### config.mk
export PLATFORM = asap7
export DESIGN_NAME = stack_port_arbiter
export DESIGN_NICKNAME = d
export VERILOG_FILES = /design/src/rtl/stack_arb_pkg.sv /design/src/rtl/rr_arb2.sv /design/src/rtl/stack_port_arbiter.sv
export SDC_FILE = /design/constraint.sdc
export NUM_CORES = 1
export LEC_CHECK = 0
export ABC_AREA = 1
export BUFFER_PORTS_ARGS = -buffer_cell BUFx2_ASAP7_75t_R
export CAP_MARGIN = 20
export CORE_MARGIN = 1
export CORE_UTILIZATION = 55
export CORNER = TC
export CTS_CLUSTER_DIAMETER = 15
export DETAILED_ROUTE_END_ITERATION = 10
export GPL_TIMING_DRIVEN = 1
export PLACE_DENSITY = 0.95
export SLEW_MARGIN = 20
export SYNTH_ARGS = -nofsm -noshare
export SYNTH_HDL_FRONTEND = slang
export SYNTH_HIERARCHICAL = 1
export SYNTH_MINIMUM_KEEP_SIZE = 0
export SYNTH_SLANG_ARGS = --single-unit
### constraint.sdc
# times in ps, capacitances in fF
create_clock -name clk -period 610 [get_ports clk]
set_input_delay 61 -clock clk [delete_from_list [all_inputs] [get_ports clk]]
set_output_delay 61 -clock clk [all_outputs]
set_load 2 [all_outputs]
### src/rtl/stack_arb_pkg.sv
// Shared types and constants for the two-port stack arbiter.
// Holds the controller state encoding and the push/pop opcode values.
package stack_arb_pkg;

    typedef enum logic [2:0] {
        IDLE,
        ISSUE,
        SETTLE,
        ACK,
        FLUSH
    } state_t;

    localparam logic OP_PUSH = 1'b0;
    localparam logic OP_POP  = 1'b1;

endpackage

### src/rtl/rr_arb2.sv
// Two-way round-robin grant selection. Purely combinational.
// The priority pointer register lives in the parent.
module rr_arb2 (
    input  logic [1:0] req,
    input  logic       ptr,
    output logic       gnt_idx,
    output logic       gnt_valid
);

    // NOTE: every output is given a value on every path so no latch is inferred.
    always_comb begin
        gnt_valid = |req;
        if (&req) begin
            gnt_idx = ptr;
        end else begin
            gnt_idx = req[1];
        end
    end

endmodule

### src/rtl/stack_port_arbiter.sv
// Shares one push/pop stack between two requesters through a four-state
// issue/settle/ack sequence, with overflow/underflow guarding and flush.
module stack_port_arbiter
    import stack_arb_pkg::*;
#(
    parameter int N = 7
) (
    input  logic       clk,
    input  logic       reset,
    input  logic [1:0] req,
    input  logic [1:0] op,
    input  logic [N:0] wdata0,
    input  logic [N:0] wdata1,
    input  logic       flush,
    output logic [1:0] ack,
    output logic       err,
    output logic [N:0] rdata,
    output logic       flush_ack,
    output logic       stk_en,
    output logic       stk_pushpop,
    output logic       stk_clr,
    output logic [N:0] stk_din,
    input  logic [N:0] stk_dout,
    input  logic       stk_empty,
    input  logic       stk_full
);

    state_t     state;
    logic       sel;
    logic       ptr;
    logic       err_r;
    logic       clr_r;
    logic [N:0] rdata_r;

    logic       gnt_idx;
    logic       gnt_valid;
    logic       op_g;
    logic [N:0] wdata_g;
    logic       legal;

    rr_arb2 u_rr_arb2 (
        .req       (req),
        .ptr       (ptr),
        .gnt_idx   (gnt_idx),
        .gnt_valid (gnt_valid)
    );

    // The stack is idle between IDLE and ISSUE, so the flags seen here are
    // the same ones that stand during the ISSUE cycle.
    always_comb begin
        op_g    = op[gnt_idx];
        wdata_g = gnt_idx ? wdata1 : wdata0;
        legal   = (op_g == OP_PUSH) ? !stk_full : !stk_empty;
    end

    // Stack reset follows the controller reset immediately, not a cycle late.
    assign stk_clr = clr_r | ~reset;
    assign rdata   = rdata_r;

    // NOTE: all state here uses non-blocking assignments so every register
    // samples pre-edge values regardless of statement order.
    always_ff @(posedge clk) begin
        if (!reset) begin
            state       <= IDLE;
            sel         <= 1'b0;
            ptr         <= 1'b0;
            err_r       <= 1'b0;
            clr_r       <= 1'b0;
            rdata_r     <= '0;
            ack         <= 2'b00;
            err         <= 1'b0;
            flush_ack   <= 1'b0;
            stk_en      <= 1'b0;
            stk_pushpop <= 1'b0;
            stk_din     <= '0;
        end else begin
            case (state)
                IDLE: begin
                    if (flush) begin
                        state     <= FLUSH;
                        clr_r     <= 1'b1;
                        flush_ack <= 1'b1;
                    end else if (gnt_valid) begin
                        state       <= ISSUE;
                        sel         <= gnt_idx;
                        ptr         <= ~gnt_idx;
                        stk_pushpop <= op_g;
                        stk_din     <= wdata_g;
                        stk_en      <= legal;
                        err_r       <= ~legal;
                    end
                end
                ISSUE: begin
                    stk_en <= 1'b0;
                    // Top of stack is captured before the pop shifts it away.
                    if (stk_en && stk_pushpop == OP_POP) begin
                        rdata_r <= stk_dout;
                    end
                    state <= SETTLE;
                end
                SETTLE: begin
                    ack   <= sel ? 2'b10 : 2'b01;
                    err   <= err_r;
                    state <= ACK;
                end
                ACK: begin
                    ack   <= 2'b00;
                    err   <= 1'b0;
                    state <= IDLE;
                end
                FLUSH: begin
                    clr_r     <= 1'b0;
                    flush_ack <= 1'b0;
                    state     <= IDLE;
                end
                default: state <= IDLE;
            endcase
        end
    end

endmodule
# --- Yosys cells after proc, flatten, opt, wreduce, memory -nomap -nowiden ---
# Cells that the tools add are included.
word_totals:
  reg_bits: 28
  mem_bits_rw: 0
  elab_cells: 54
  mem_count: 0
  romBits: 0
  input_bits: 33
  output_inout_bits: 23
  latch_bits: 0
classes:
  bitwise_logic: 5
  eq_ne: 8
  n_div: 0
  order_cmp: 1
  n_mul: 0
  mux: 16
  n_addsub: 0
  reduce_logical: 13
  n_shift: 0
op_table:
  columns: ["operator", "n"]
  rows:
  - ["$pmux 3 s3", 1]
  - ["$mux 8", 1]
  - ["$mux 1", 7]
  - ["$eq 3x2->1 const B", 2]
  - ["$mux 3", 2]
  - ["$ne 2x2->1 const B", 3]
  - ["$pmux 1 s2", 3]
  - ["$reduce_and 2->1", 3]
  - ["$reduce_and 3->1", 2]
  - ["$reduce_bool 2->1", 3]
  - ["$not 1->1", 4]
  - ["$pmux 2 s2", 1]
  - ["$eq 3x1->1 const B", 1]
  - ["$eq 3x3->1 const B", 1]
  - ["$logic_not 3->1", 1]
  - ["$ne 3x3->1 const B", 1]
  - ["$logic_not 1->1", 2]
  - ["$lt 1x2->1 const B", 1]
  - ["$mux 2", 1]
  - ["$reduce_or 2->1", 1]
  - ["$logic_and 1x1->1", 1]
  - ["$or 1x1->1", 1]

# --- Longest topological paths before layout ---
# Gate-level depths: netlist of the first run.
depth:
  word_depth: 8
  depth_mapped: 9
  ltp_nobuf: 9

# --- Hierarchy ---
# Netlist of the first run, hierarchy kept.
modules_own_cells:
  columns: ["mod", "cells_per_inst", "n_inst", "seq_area_each_um2", "area_each_um2"]
  rows:
  - ["stack_port_arbiter", 171, 1, 8.165, 21.243]
  - ["rr_arb2", 4, 1, 0.000, 0.306]

# --- Least setup slack after synthesis of the first run ---
# No wires, ideal clock.
synth_path:
  path_type: "register to register"
  startpoint: "reg ptr"
  endpoint: "reg err_r"
  t_required_ps: 588.6
  setup_time_ps: 21.4
  slack_ps: 390.9
  path_buffers: 0
  path_stages_with_launch: 10
  arrival_time_ps: 197.7
  synth_period_minus_slack_ps: 219.1
  path_cell_list: "DFFHQNx1 INVx1 INVx1 AOI21x1 INVx1 NOR2x1 OAI21x1 NAND2x1 NAND2x1 AOI21x1"
synth_between:
  elab_chain_cells: 5
synth_lines:
  columns: ["element", "line_no", "rtl"]
  rows:
  - ["from (decl)", "stack_port_arbiter.sv:30", "logic ptr;"]
  - ["from (signal assigned)", "stack_port_arbiter.sv:86", "ptr <= ~gnt_idx;"]
  - ["$mux 1", "rr_arb2.sv:13", "if (&req) begin"]
  - ["net gnt_idx", "stack_port_arbiter.sv:35", "logic gnt_idx;"]
  - ["$mux 1 (implied by the code) (2 in series)", "stack_port_arbiter.sv:51", "op_g = op[gnt_idx];"]
  - ["$mux 1", "stack_port_arbiter.sv:53", "legal = (op_g == OP_PUSH) ? !stk_full : !stk_empty;"]
  - ["$not 1->1", "stack_port_arbiter.sv:90", "err_r <= ~legal;"]
  - ["to (signal assigned)", "stack_port_arbiter.sv:90", null]
  - ["to (decl)", "stack_port_arbiter.sv:31", "logic err_r;"]
# The timed path passes the listed nets, and every way through them passes these cells. The select of a mux whose other input is x is not followed.
# A chain may end at the register's enable or synchronous reset.

# --- Final worst setup path of the first run ---
# Same ends and word-level chain as after synthesis.

==> qor.yml, run 1 <==
ctsRootBufferMaster: "BUFx2"
grt_pass1_vias: 1602
numPortBuffers: 55
initial_utilization_pct: 58.4
outcome: "complete, no violations"
area_growth_pct: 21.7
hp-class: "input pin to flip-flop"
syn-num-nets: 208
fin_tns_setup_ps: 0
slew_viol_final: 0
cts_resized: 0
cp_max_fo: 12
grt.total_usage_pct: 7.21
min_period_ps: 279
num_antenna_cells: 0
finalCoreUtilization_pct: 71.1
crit_type: "flip-flop to flip-flop"
end_kind: "flip-flop"
grt_pass1_wl_um: 631
yosysSeqAreaShare_pct: 37.9
cts_setup_buffers: 0
rsz0062_at_grt: "false"
postSynthCellCount: 175
cp.required_ps: 650
synth_area_leaders: "DFFHQNx1 38%, AOI21x1 11%, INVx1 6.3%"
placed_cell_area_sq_um: 25.9
vias: 1575
syn_avg_cell_area_sq_um: 0.123
fin_crit_sh_pct: 45.7
wl_per_cell_um: 1.40
ys_types: 23
die_y_um: 8.26
overflow: 0
io_pins: 56
num-nets-final: 260
relSlewSlack_pct: 56.4
clk_pin_slew_worst_paths_ps: 45
tightest_slew_ps: 140
maxCapViolCount: 0
setup_violations: 0
viasPerCell: 5.83
clkSinkCount: 28
ir_drop_v: 0.00160
grt_max_degree: 25
dr.first_iter.drc_count: 42
cts_tree: "done"
drt-total-wl_um: 377
cts_buffers: 3
cts_buffer_depth: 2
post-route-drc-count: 0
async_reset_ff_share_pct: 0
drtAntennaViolNets: 0
die_w_um: 8.26
stdcell_area_sq_um: 26.2
hold_viol_final: 0
worstSetupStartpointType: "flip-flop"
finClkSkew_ps: 4.36
core-area_sq_um: 36.9
p_leak_nw: 22.6
hpwl_um: 305
htree_num_levels: 1
critPathArrivalTime_ps: 319
drive_gt1_share_pct: 41.2
gp_congestion: 0.502
p_per_area_mw_per_mm2: 4540
dr.pass1.iters: 2
row_count: 22
syn_area_sq_um: 21.5
synth_ff_type: "DFFHQNx1"
synth_top_area_cell: "DFFHQNx1"
fmax_ghz: 3.59
synth_warnings: 33
synth_top_area_share_pct: 37.9
die-area_sq_um: 68.2
clock_latency_ps: 51
cts_hold_buf: 0
ys_ff_latch: 28
==> flip-flops by register name, summed over array words and instances, names as in the netlist <==
| signal | cells |
|---|---|
| stk_din | 8 |
| stk_en | 1 |
| clr_r | 1 |
| err_r | 1 |
| state | 3 |
| sel | 1 |
| ack | 2 |
| err | 1 |
| stk_pushpop | 1 |
| ptr | 1 |
| rdata | 8 |
==> report_power, final <==
| part | internal [mW] | switching [mW] | leakage, nW |
|---|---|---|---|
| Combinational | 0.0134 | 0.0185 | 16.1 |
| Sequential | 0.0597 | 0.00346 | 6.23 |
| Clock | 0.00810 | 0.0160 | 0.341 |
==> placed cells by master (no fill, tap or decap) <==
| cell | synthesis | routed |
|---|---|---|
| AND2x2 | 13 | 13 |
| AND3x1 | 9 | 9 |
| AND3x2 | 1 | 1 |
| AO21x1 | 11 | 11 |
| AOI211x1 | 1 | 1 |
| AOI21x1 | 21 | 21 |
| BUFx2 | 3 | 58 |
| BUFx4f | 0 | 1 |
| DFFHQNx1 | 28 | 28 |
| INVx1 | 31 | 31 |
| INVx2 | 2 | 2 |
| NAND2x1 | 8 | 8 |
| NAND2x2 | 4 | 4 |
| NAND3x1 | 1 | 1 |
| NOR2x1 | 10 | 10 |
| NOR2x2 | 2 | 2 |
| NOR3x1 | 1 | 1 |
| OA21x2 | 11 | 11 |
| OAI21x1 | 11 | 11 |
| OR2x2 | 1 | 1 |
| OR3x1 | 1 | 1 |
==> worst max-delay path: stages, from the launching register on <==
cell and delay, ps:
DFFHQNx1 57, INVx1 19, INVx1 13, AOI21x1 40, INVx1 52, NOR2x1 26
OAI21x1 17, NAND2x1 17, NAND2x1 11, AOI21x1 13
==> kinds of logic (layout without fill, tap and decap cells) <==
family | after synthesis | in the layout | share of synthesized area, %
DFF | 28 | 28 | 37.9
buffers and inverters | 41 | 92 | 11.2
AOI/OAI and AO/OA | 55 | 55 | 27.8
and+or+nand+nor | 51 | 51 | 23.1
==> through the flow <==
step                      power, mW  setup WS, ps  cells  hold WS (ps)
after global placement       0.0974           334    266          52.9
after global routing          0.123           317    270          31.8
after floorplan              0.0914           391    175          51.4
after detailed placement     0.0978           329    266          53.4
after CTS                     0.120           331    270          32.4
final                         0.119           331    270          32.9
==> path summary, 6_finish.rpt <==
path                   start         end  slack (ps)  cells past startpoint
setup / recovery         ptr       err_r         331                      9
hold / removal         flush    state[2]          33                      3
setup reg to reg         ptr       err_r         331                      9
hold reg to reg   stk_din[1]  stk_din[1]          52                      1
==> layer usage <==
metal  wire length (um)  GRT usage (%)  vias to the layer above
M4                   39           2.76                       30
M5                   27           3.93                        0
M1                    -              -                      654
M3                  170           13.7                       87
M2                  139           15.0                      804
M6                    0              0                        0
M7                    0              0                        -
==> Yosys cell counts (2+ instances only) <==
cell / n
NAND2x1: 8
AOI21x1: 21
NOR2x2: 2
AND2x2: 13
BUFx2: 3
AO21x1: 11
BUFx6f: 2
AND3x1: 9
NOR2x1: 10
OA21x2: 11
OAI21x1: 11
NAND2x2: 4
BUFx3: 2
DFFHQNx1: 28
INVx2: 2
INVx1: 31
==> final cells by class <==
class / count / area (sq um)
Timing Repair Buffer: 55 / 4.01
Multi-Input combinational cell: 106 / 11.0
Inverter: 33 / 1.47
Tap cell: 44 / 1.28
Sequential cell: 28 / 8.16
Clock buffer: 4 / 0.335
Fill cell: 207 / 10.7
(Power assumes the default switching activity.)
==> inputs of run 2 (changes only) <==
ABC_AREA = 0   (was 1)
CORE_UTILIZATION = 45   (was 55)
PLACE_DENSITY = 0.87   (was 0.95)
clock period = 242 ps   (was 610 ps; I/O delays follow)
==> qor.yml, run 2 <==
end_kind: "flip-flop"  # unchanged
dr.first_iter.drc_count: 39  # was 42
r2r_cells: 5  # was 9
grt_max_degree: 30  # was 25
numPortBuffers: 55  # unchanged
grt_pass1_wl_um: 603  # was 631 um
viasPerCell: 5.45  # was 5.83
power_frac_comb_pct: 28.4  # was 26.8%
tightest_slew_ps: 90.3  # was 140 ps
ys_ff_latch: 28  # unchanged
crit_type: "flip-flop to flip-flop"  # unchanged
reg2reg_to: "rdata[2]"  # was err_r
r2r-start: "state[2]"  # was ptr
die_w_um: 8.57  # was 8.26 um
rsz0062_at_grt: "false"  # unchanged
clk_pin_slew_worst_paths_ps: 44  # was 45 ps
hp-class: "input pin to flip-flop"  # unchanged
p_switching_uw: 80.4  # was 38.0 uW
fin_tns_setup_ps: 0  # unchanged
row_count: 24  # was 22
worstHoldStart: "op[0]"  # was flush
slew_viol_final: 0  # unchanged
gp_congestion: 0.484  # was 0.502
grt_pass1_vias: 1431  # was 1602
drtAntennaViolNets: 0  # unchanged
clockPowerShare_pct: 17.1  # was 20.2%
ir_drop_v: 0.00268  # was 0.00160 V
synth_warnings: 33  # unchanged
hold_ws_ps: 9.84  # was 32.9 ps
synth_ff_type: "DFFHQNx1"  # unchanged
place_ws_ps: 13.9  # was 329 ps
ys_types: 23  # unchanged
core-area_sq_um: 42.3  # was 36.9 sq um
cp_max_fo: 16  # was 12
place_inst: 255  # was 266
clkSinkCount: 28  # unchanged
hold_end: "stk_en"  # was state[2]
overflow: 0  # unchanged
io_pins: 56  # unchanged
critPathArrivalTime_ps: 273  # was 319 ps
finClkSkew_ps: 5.59  # was 4.36 ps
fin_crit_sh_pct: 97.3  # was 45.7%
syn-num-nets: 189  # was 208
post-route-drc-count: 0  # unchanged
ctsRootBufferMaster: "BUFx2"  # unchanged
synth_top_area_share_pct: 42.0  # was 37.9%
die-area_sq_um: 73.4  # was 68.2 sq um
syn_avg_cell_area_sq_um: 0.124  # was 0.123 sq um
p_sw_share_pct: 27.5  # was 31.9%
dr.pass1.iters: 4  # was 2
internal_power_uw: 212  # was 81.2 uW
r2r_setup_slack_ps: 7  # was 331 ps
setup_violations: 0  # unchanged
htree_num_levels: 1  # unchanged
clock_latency_ps: 50  # was 51 ps
synth.most_common_cell: "INVx1"  # unchanged
wl_per_cell_um: 1.33  # was 1.40 um
cts_buffers: 3  # unchanged
maxCapViolCount: 0  # unchanged
async_reset_ff_share_pct: 0  # unchanged
cts_setup_buffers: 0  # unchanged
fin_ws_ps: 6.58  # was 331 ps
worstSetupStartpointType: "flip-flop"  # unchanged
drt-total-wl_um: 357  # was 377 um
syn_area_sq_um: 19.4  # was 21.5 sq um
drive_gt1_share_pct: 55.9  # was 41.2%
final_common_cell: "BUFx2"  # unchanged
cp.required_ps: 280  # was 650 ps
num_antenna_cells: 0  # unchanged
area_growth_pct: 29.6  # was 21.7%
hold_viol_final: 0  # unchanged
most-common-layout-cells: "68 x BUFx2, 30 x INVx1, 28 x DFFHQNx1, 20 x OA211x2"  # was 58 x BUFx2, 31 x INVx1, 28 x DFFHQNx1, 21 x AOI21x1, 13 x AND2x2
synth_area_leaders: "DFFHQNx1 42%, OA211x2 12%, INVx1 6.8%"  # was DFFHQNx1 38%, AOI21x1 11%, INVx1 6.3%
cts_tree: "done"  # unchanged
postSynthCellCount: 156  # was 175
fin_cells: 268  # was 270
pwr-share-seq_pct: 54.5  # was 53.0%
p_per_area_mw_per_mm2: 11600  # was 4540 mW/mm^2
hpwl_um: 277  # was 305 um
synth_common_cells: "30 x INVx1, 28 x DFFHQNx1, 20 x OA211x2, 12 x AO21x1, 12 x NAND2x1"  # was 31 x INVx1, 28 x DFFHQNx1, 21 x AOI21x1, 13 x AND2x2
relSlewSlack_pct: 71.8  # was 56.4%
fillers: 239  # was 207
min_path_cells: 4  # was 3
synth_top_area_cell: "DFFHQNx1"  # unchanged
p_leak_nw: 23.1  # was 22.6 nW
grt.total_usage_pct: 6.22  # was 7.21%
vias: 1460  # was 1575
die_y_um: 8.57  # was 8.26 um
cts_buffer_depth: 2  # unchanged
num-nets-final: 255  # was 260
fmax_ghz: 4.25  # was 3.59 GHz
initial_utilization_pct: 45.9  # was 58.4%
yosysSeqAreaShare_pct: 42.0  # was 37.9%
outcome: "complete, no violations"  # unchanged
min_period_ps: 235  # was 279 ps
total_power_uw: 292  # was 119 uW
-- run 2: metal layers --
metal | GRT usage, % | wire [um] | up-vias
M7 | 0 | 0 | -
M6 | 0 | 0 | 0
M5 | 3.10 | 20 | 0
M4 | 2.25 | 34 | 24
M3 | 12.4 | 164 | 96
M2 | 12.5 | 138 | 708
M1 | - | - | 632
-- run 2: critical path: stages (launching register included) --
cell	delay [ps]
DFFHQNx1	78
NAND2x2	19
OR4x1	42
BUFx3	34
NAND2x1	17
OA211x2	28
-- run 2: cell type report --
cell class | instances | area (sq um) | share of cell area [%]
well taps | 48 | 1.40 | 5.56
flip-flops and latches | 28 | 8.16 | 32.4
clock buffers | 3 | 0.219 | 0.869
repair buffers | 70 | 5.18 | 20.6
inverters | 30 | 1.31 | 5.21
multi-input cells | 89 | 8.89 | 35.3
-- run 2: kinds of logic (layout without fill, tap and decap cells) --
| kind of cell | count (synthesis) | count (layout) | synth area share, % |
|---|---|---|---|
| and+or+nand+nor | 47 | 47 | 22.2 |
| AOI/OAI and AO/OA | 41 | 41 | 22.7 |
| buffers and inverters | 39 | 103 | 12.2 |
| DFF | 28 | 28 | 42.0 |
| xor gates and xnor gates | 1 | 1 | 0.826 |
-- run 2: how the worst max path moves through the flow --
stage              from          to
2_1_floorplan  state[1]    rdata[7]
3_3_place_gp   state[2]  stk_din[0]
3_5_place_dp   state[2]  stk_din[1]
4_1_cts        state[2]    rdata[5]
5_1_grt        state[2]    rdata[3]
6_report       state[2]    rdata[2]
-- run 2: through the flow --
step           util (%)  cell area, sq um
2_1_floorplan         -              19.4
3_3_place_gp       57.2              24.2
3_5_place_dp       57.2              24.2
4_1_cts            59.4              25.2
5_1_grt            59.4              25.2
6_report           59.4              25.2
-- run 2: repair_timing --
action / CTS / global route
hold endpoints to repair: 10 / 0
hold buffers: 10 / 0
resized for setup: 0 / 1
endpoints found under the setup margin: 0 / 5
-- run 2: power groups by stage --
stage	Sequential (mW)	Combinational, mW	Clock (mW)
6_report	0.159	0.0829	0.0498
5_1_grt	0.160	0.0875	0.0539
4_1_cts	0.159	0.0834	0.0511
3_5_place_dp	0.166	0.0805	0
3_3_place_gp	0.165	0.0797	0
2_1_floorplan	0.165	0.0596	0
==> inputs of run 3 (changes only) <==
CORE_ASPECT_RATIO = 1.4   (was default)
==> qor.yml, run 3 (same netlist as run 2, synthesis figures left out) <==
cts_tree: "done"  # unchanged
setup_violations: 0  # unchanged
cts_setup_buffers: 0  # unchanged
overflow: 0  # unchanged
cp_max_fo: 13  # was 16
cts_buffer_depth: 2  # unchanged
drt-total-wl_um: 352  # was 357 um
gp_congestion: 0.513  # was 0.484
place_ws_ps: 10.7  # was 13.9 ps
most-common-layout-cells: "68 x BUFx2, 29 x INVx1, 28 x DFFHQNx1, 20 x OA211x2"  # was 68 x BUFx2, 30 x INVx1, 28 x DFFHQNx1, 20 x OA211x2
stdcell_area_sq_um: 25.5  # was 25.2 sq um
num_antenna_cells: 0  # unchanged
cp.required_ps: 284  # was 280 ps
min_period_ps: 229  # was 235 ps
post-route-drc-count: 0  # unchanged
slew_viol_final: 0  # unchanged
fin_ws_ps: 12.9  # was 6.58 ps
clk_pin_slew_worst_paths_ps: 46  # was 44 ps
crit_type: "flip-flop to flip-flop"  # unchanged
num-nets-final: 255  # unchanged
p_per_area_mw_per_mm2: 11700  # was 11600 mW/mm^2
hold_ws_ps: 7.97  # was 9.84 ps
clkSinkCount: 28  # unchanged
tightest_slew_ps: 89.1  # was 90.3 ps
wirelength_m2_um: 117  # was 138 um
numPortBuffers: 55  # unchanged
grt_pass1_vias: 1539  # was 1431
wl_per_cell_um: 1.27  # was 1.33 um
end_kind: "flip-flop"  # unchanged
hp-class: "input pin to flip-flop"  # unchanged
clock_latency_ps: 53  # was 50 ps
row_count: 28  # was 24
die_y_um: 9.77  # was 8.57 um
total_power_uw: 298  # was 292 uW
die_w_um: 7.55  # was 8.57 um
hpwl_um: 273  # was 277 um
grt_pass1_wl_um: 628  # was 603 um
dr_wl_m4_um: 36  # was 34 um
initial_utilization_pct: 46.6  # was 45.9%
ir_drop_v: 0.00449  # was 0.00268 V
dr.first_iter.drc_count: 23  # was 39
finClkSkew_ps: 4.81  # was 5.59 ps
fmax_ghz: 4.37  # was 4.25 GHz
drtAntennaViolNets: 0  # unchanged
grt_max_degree: 30  # unchanged
wl_m3_um: 164  # unchanged
rsz0062_at_grt: "false"  # unchanged
dr.pass1.iters: 2  # was 4
place_inst: 263  # was 255
area_growth_pct: 31.5  # was 29.6%
final_common_cell: "BUFx2"  # unchanged
placed_cell_area_sq_um: 24.5  # was 24.2 sq um
vias: 1463  # was 1460
fin_tns_setup_ps: 0  # unchanged
worstSetupStartpointType: "flip-flop"  # unchanged
grt.total_usage_pct: 6.41  # was 6.22%
ctsRootBufferMaster: "BUFx2"  # unchanged
drive_gt1_share_pct: 56.1  # was 55.9%
p_leak_nw: 23.4  # was 23.1 nW
cts_buffers: 3  # unchanged
fin_cells: 277  # was 268
maxCapViolCount: 0  # unchanged
core-area_sq_um: 41.6  # was 42.3 sq um
viasPerCell: 5.28  # was 5.45
die-area_sq_um: 73.8  # was 73.4 sq um
finalCoreUtilization_pct: 61.3  # was 59.4%
fin_crit_sh_pct: 94.7  # was 97.3%
outcome: "complete, no violations"  # unchanged
relSlewSlack_pct: 72.2  # was 71.8%
hold_viol_final: 0  # unchanged
io_pins: 56  # unchanged
critPathArrivalTime_ps: 271  # was 273 ps
htree_num_levels: 1  # unchanged
-- run 3: final timing paths --
check	startpoint	end	slack, ps	depth (start not counted)
worst max-delay path	state[2]	stk_din[7]	13	4
worst min-delay path	op[0]	stk_en	8	4
worst max register to register	state[2]	stk_din[7]	13	4
worst min register to register	state[2]	state[1]	71	1
-- run 3: repair_timing --
item	4_1_cts	5_1_grt
hold buffers	10	0
gates resized for setup	0	1
endpoints found under the setup margin	0	4
hold endpoints to repair	10	0
-- run 3: routing by layer --
| layer | GRT usage [%] | vias to the layer above | share of wire [%] |
|---|---|---|---|
| M5 | 4.85 | 0 | 9.4 |
| M7 | 0 | - | 0 |
| M3 | 12.1 | 91 | 47 |
| M1 | - | 633 | - |
| M6 | 0 | 0 | 0 |
| M4 | 2.55 | 30 | 10 |
| M2 | 12.1 | 709 | 33 |
-- run 3: area by class of cell --
class | count | area, sq um
clock buffers | 3 | 0.219
clock inverters | 1 | 0.0729
fillers | 216 | 16.1
inverters | 30 | 1.33
multi-input cells | 89 | 8.88
flip-flops and latches | 28 | 8.16
well taps | 56 | 1.63
repair buffers | 70 | 5.23
-- run 3: power by group --
group          switching (mW)  internal (mW)
Combinational          0.0373         0.0457
Sequential            0.00616          0.153
Clock                  0.0416         0.0148
Total                  0.0851          0.213
-- run 3: worst max-delay path, cell delays in order (launching register included) --
cell and delay [ps]:
DFFHQNx1 77, NAND2x2 28, OR3x1 51, OR2x2 36
OA211x2 26
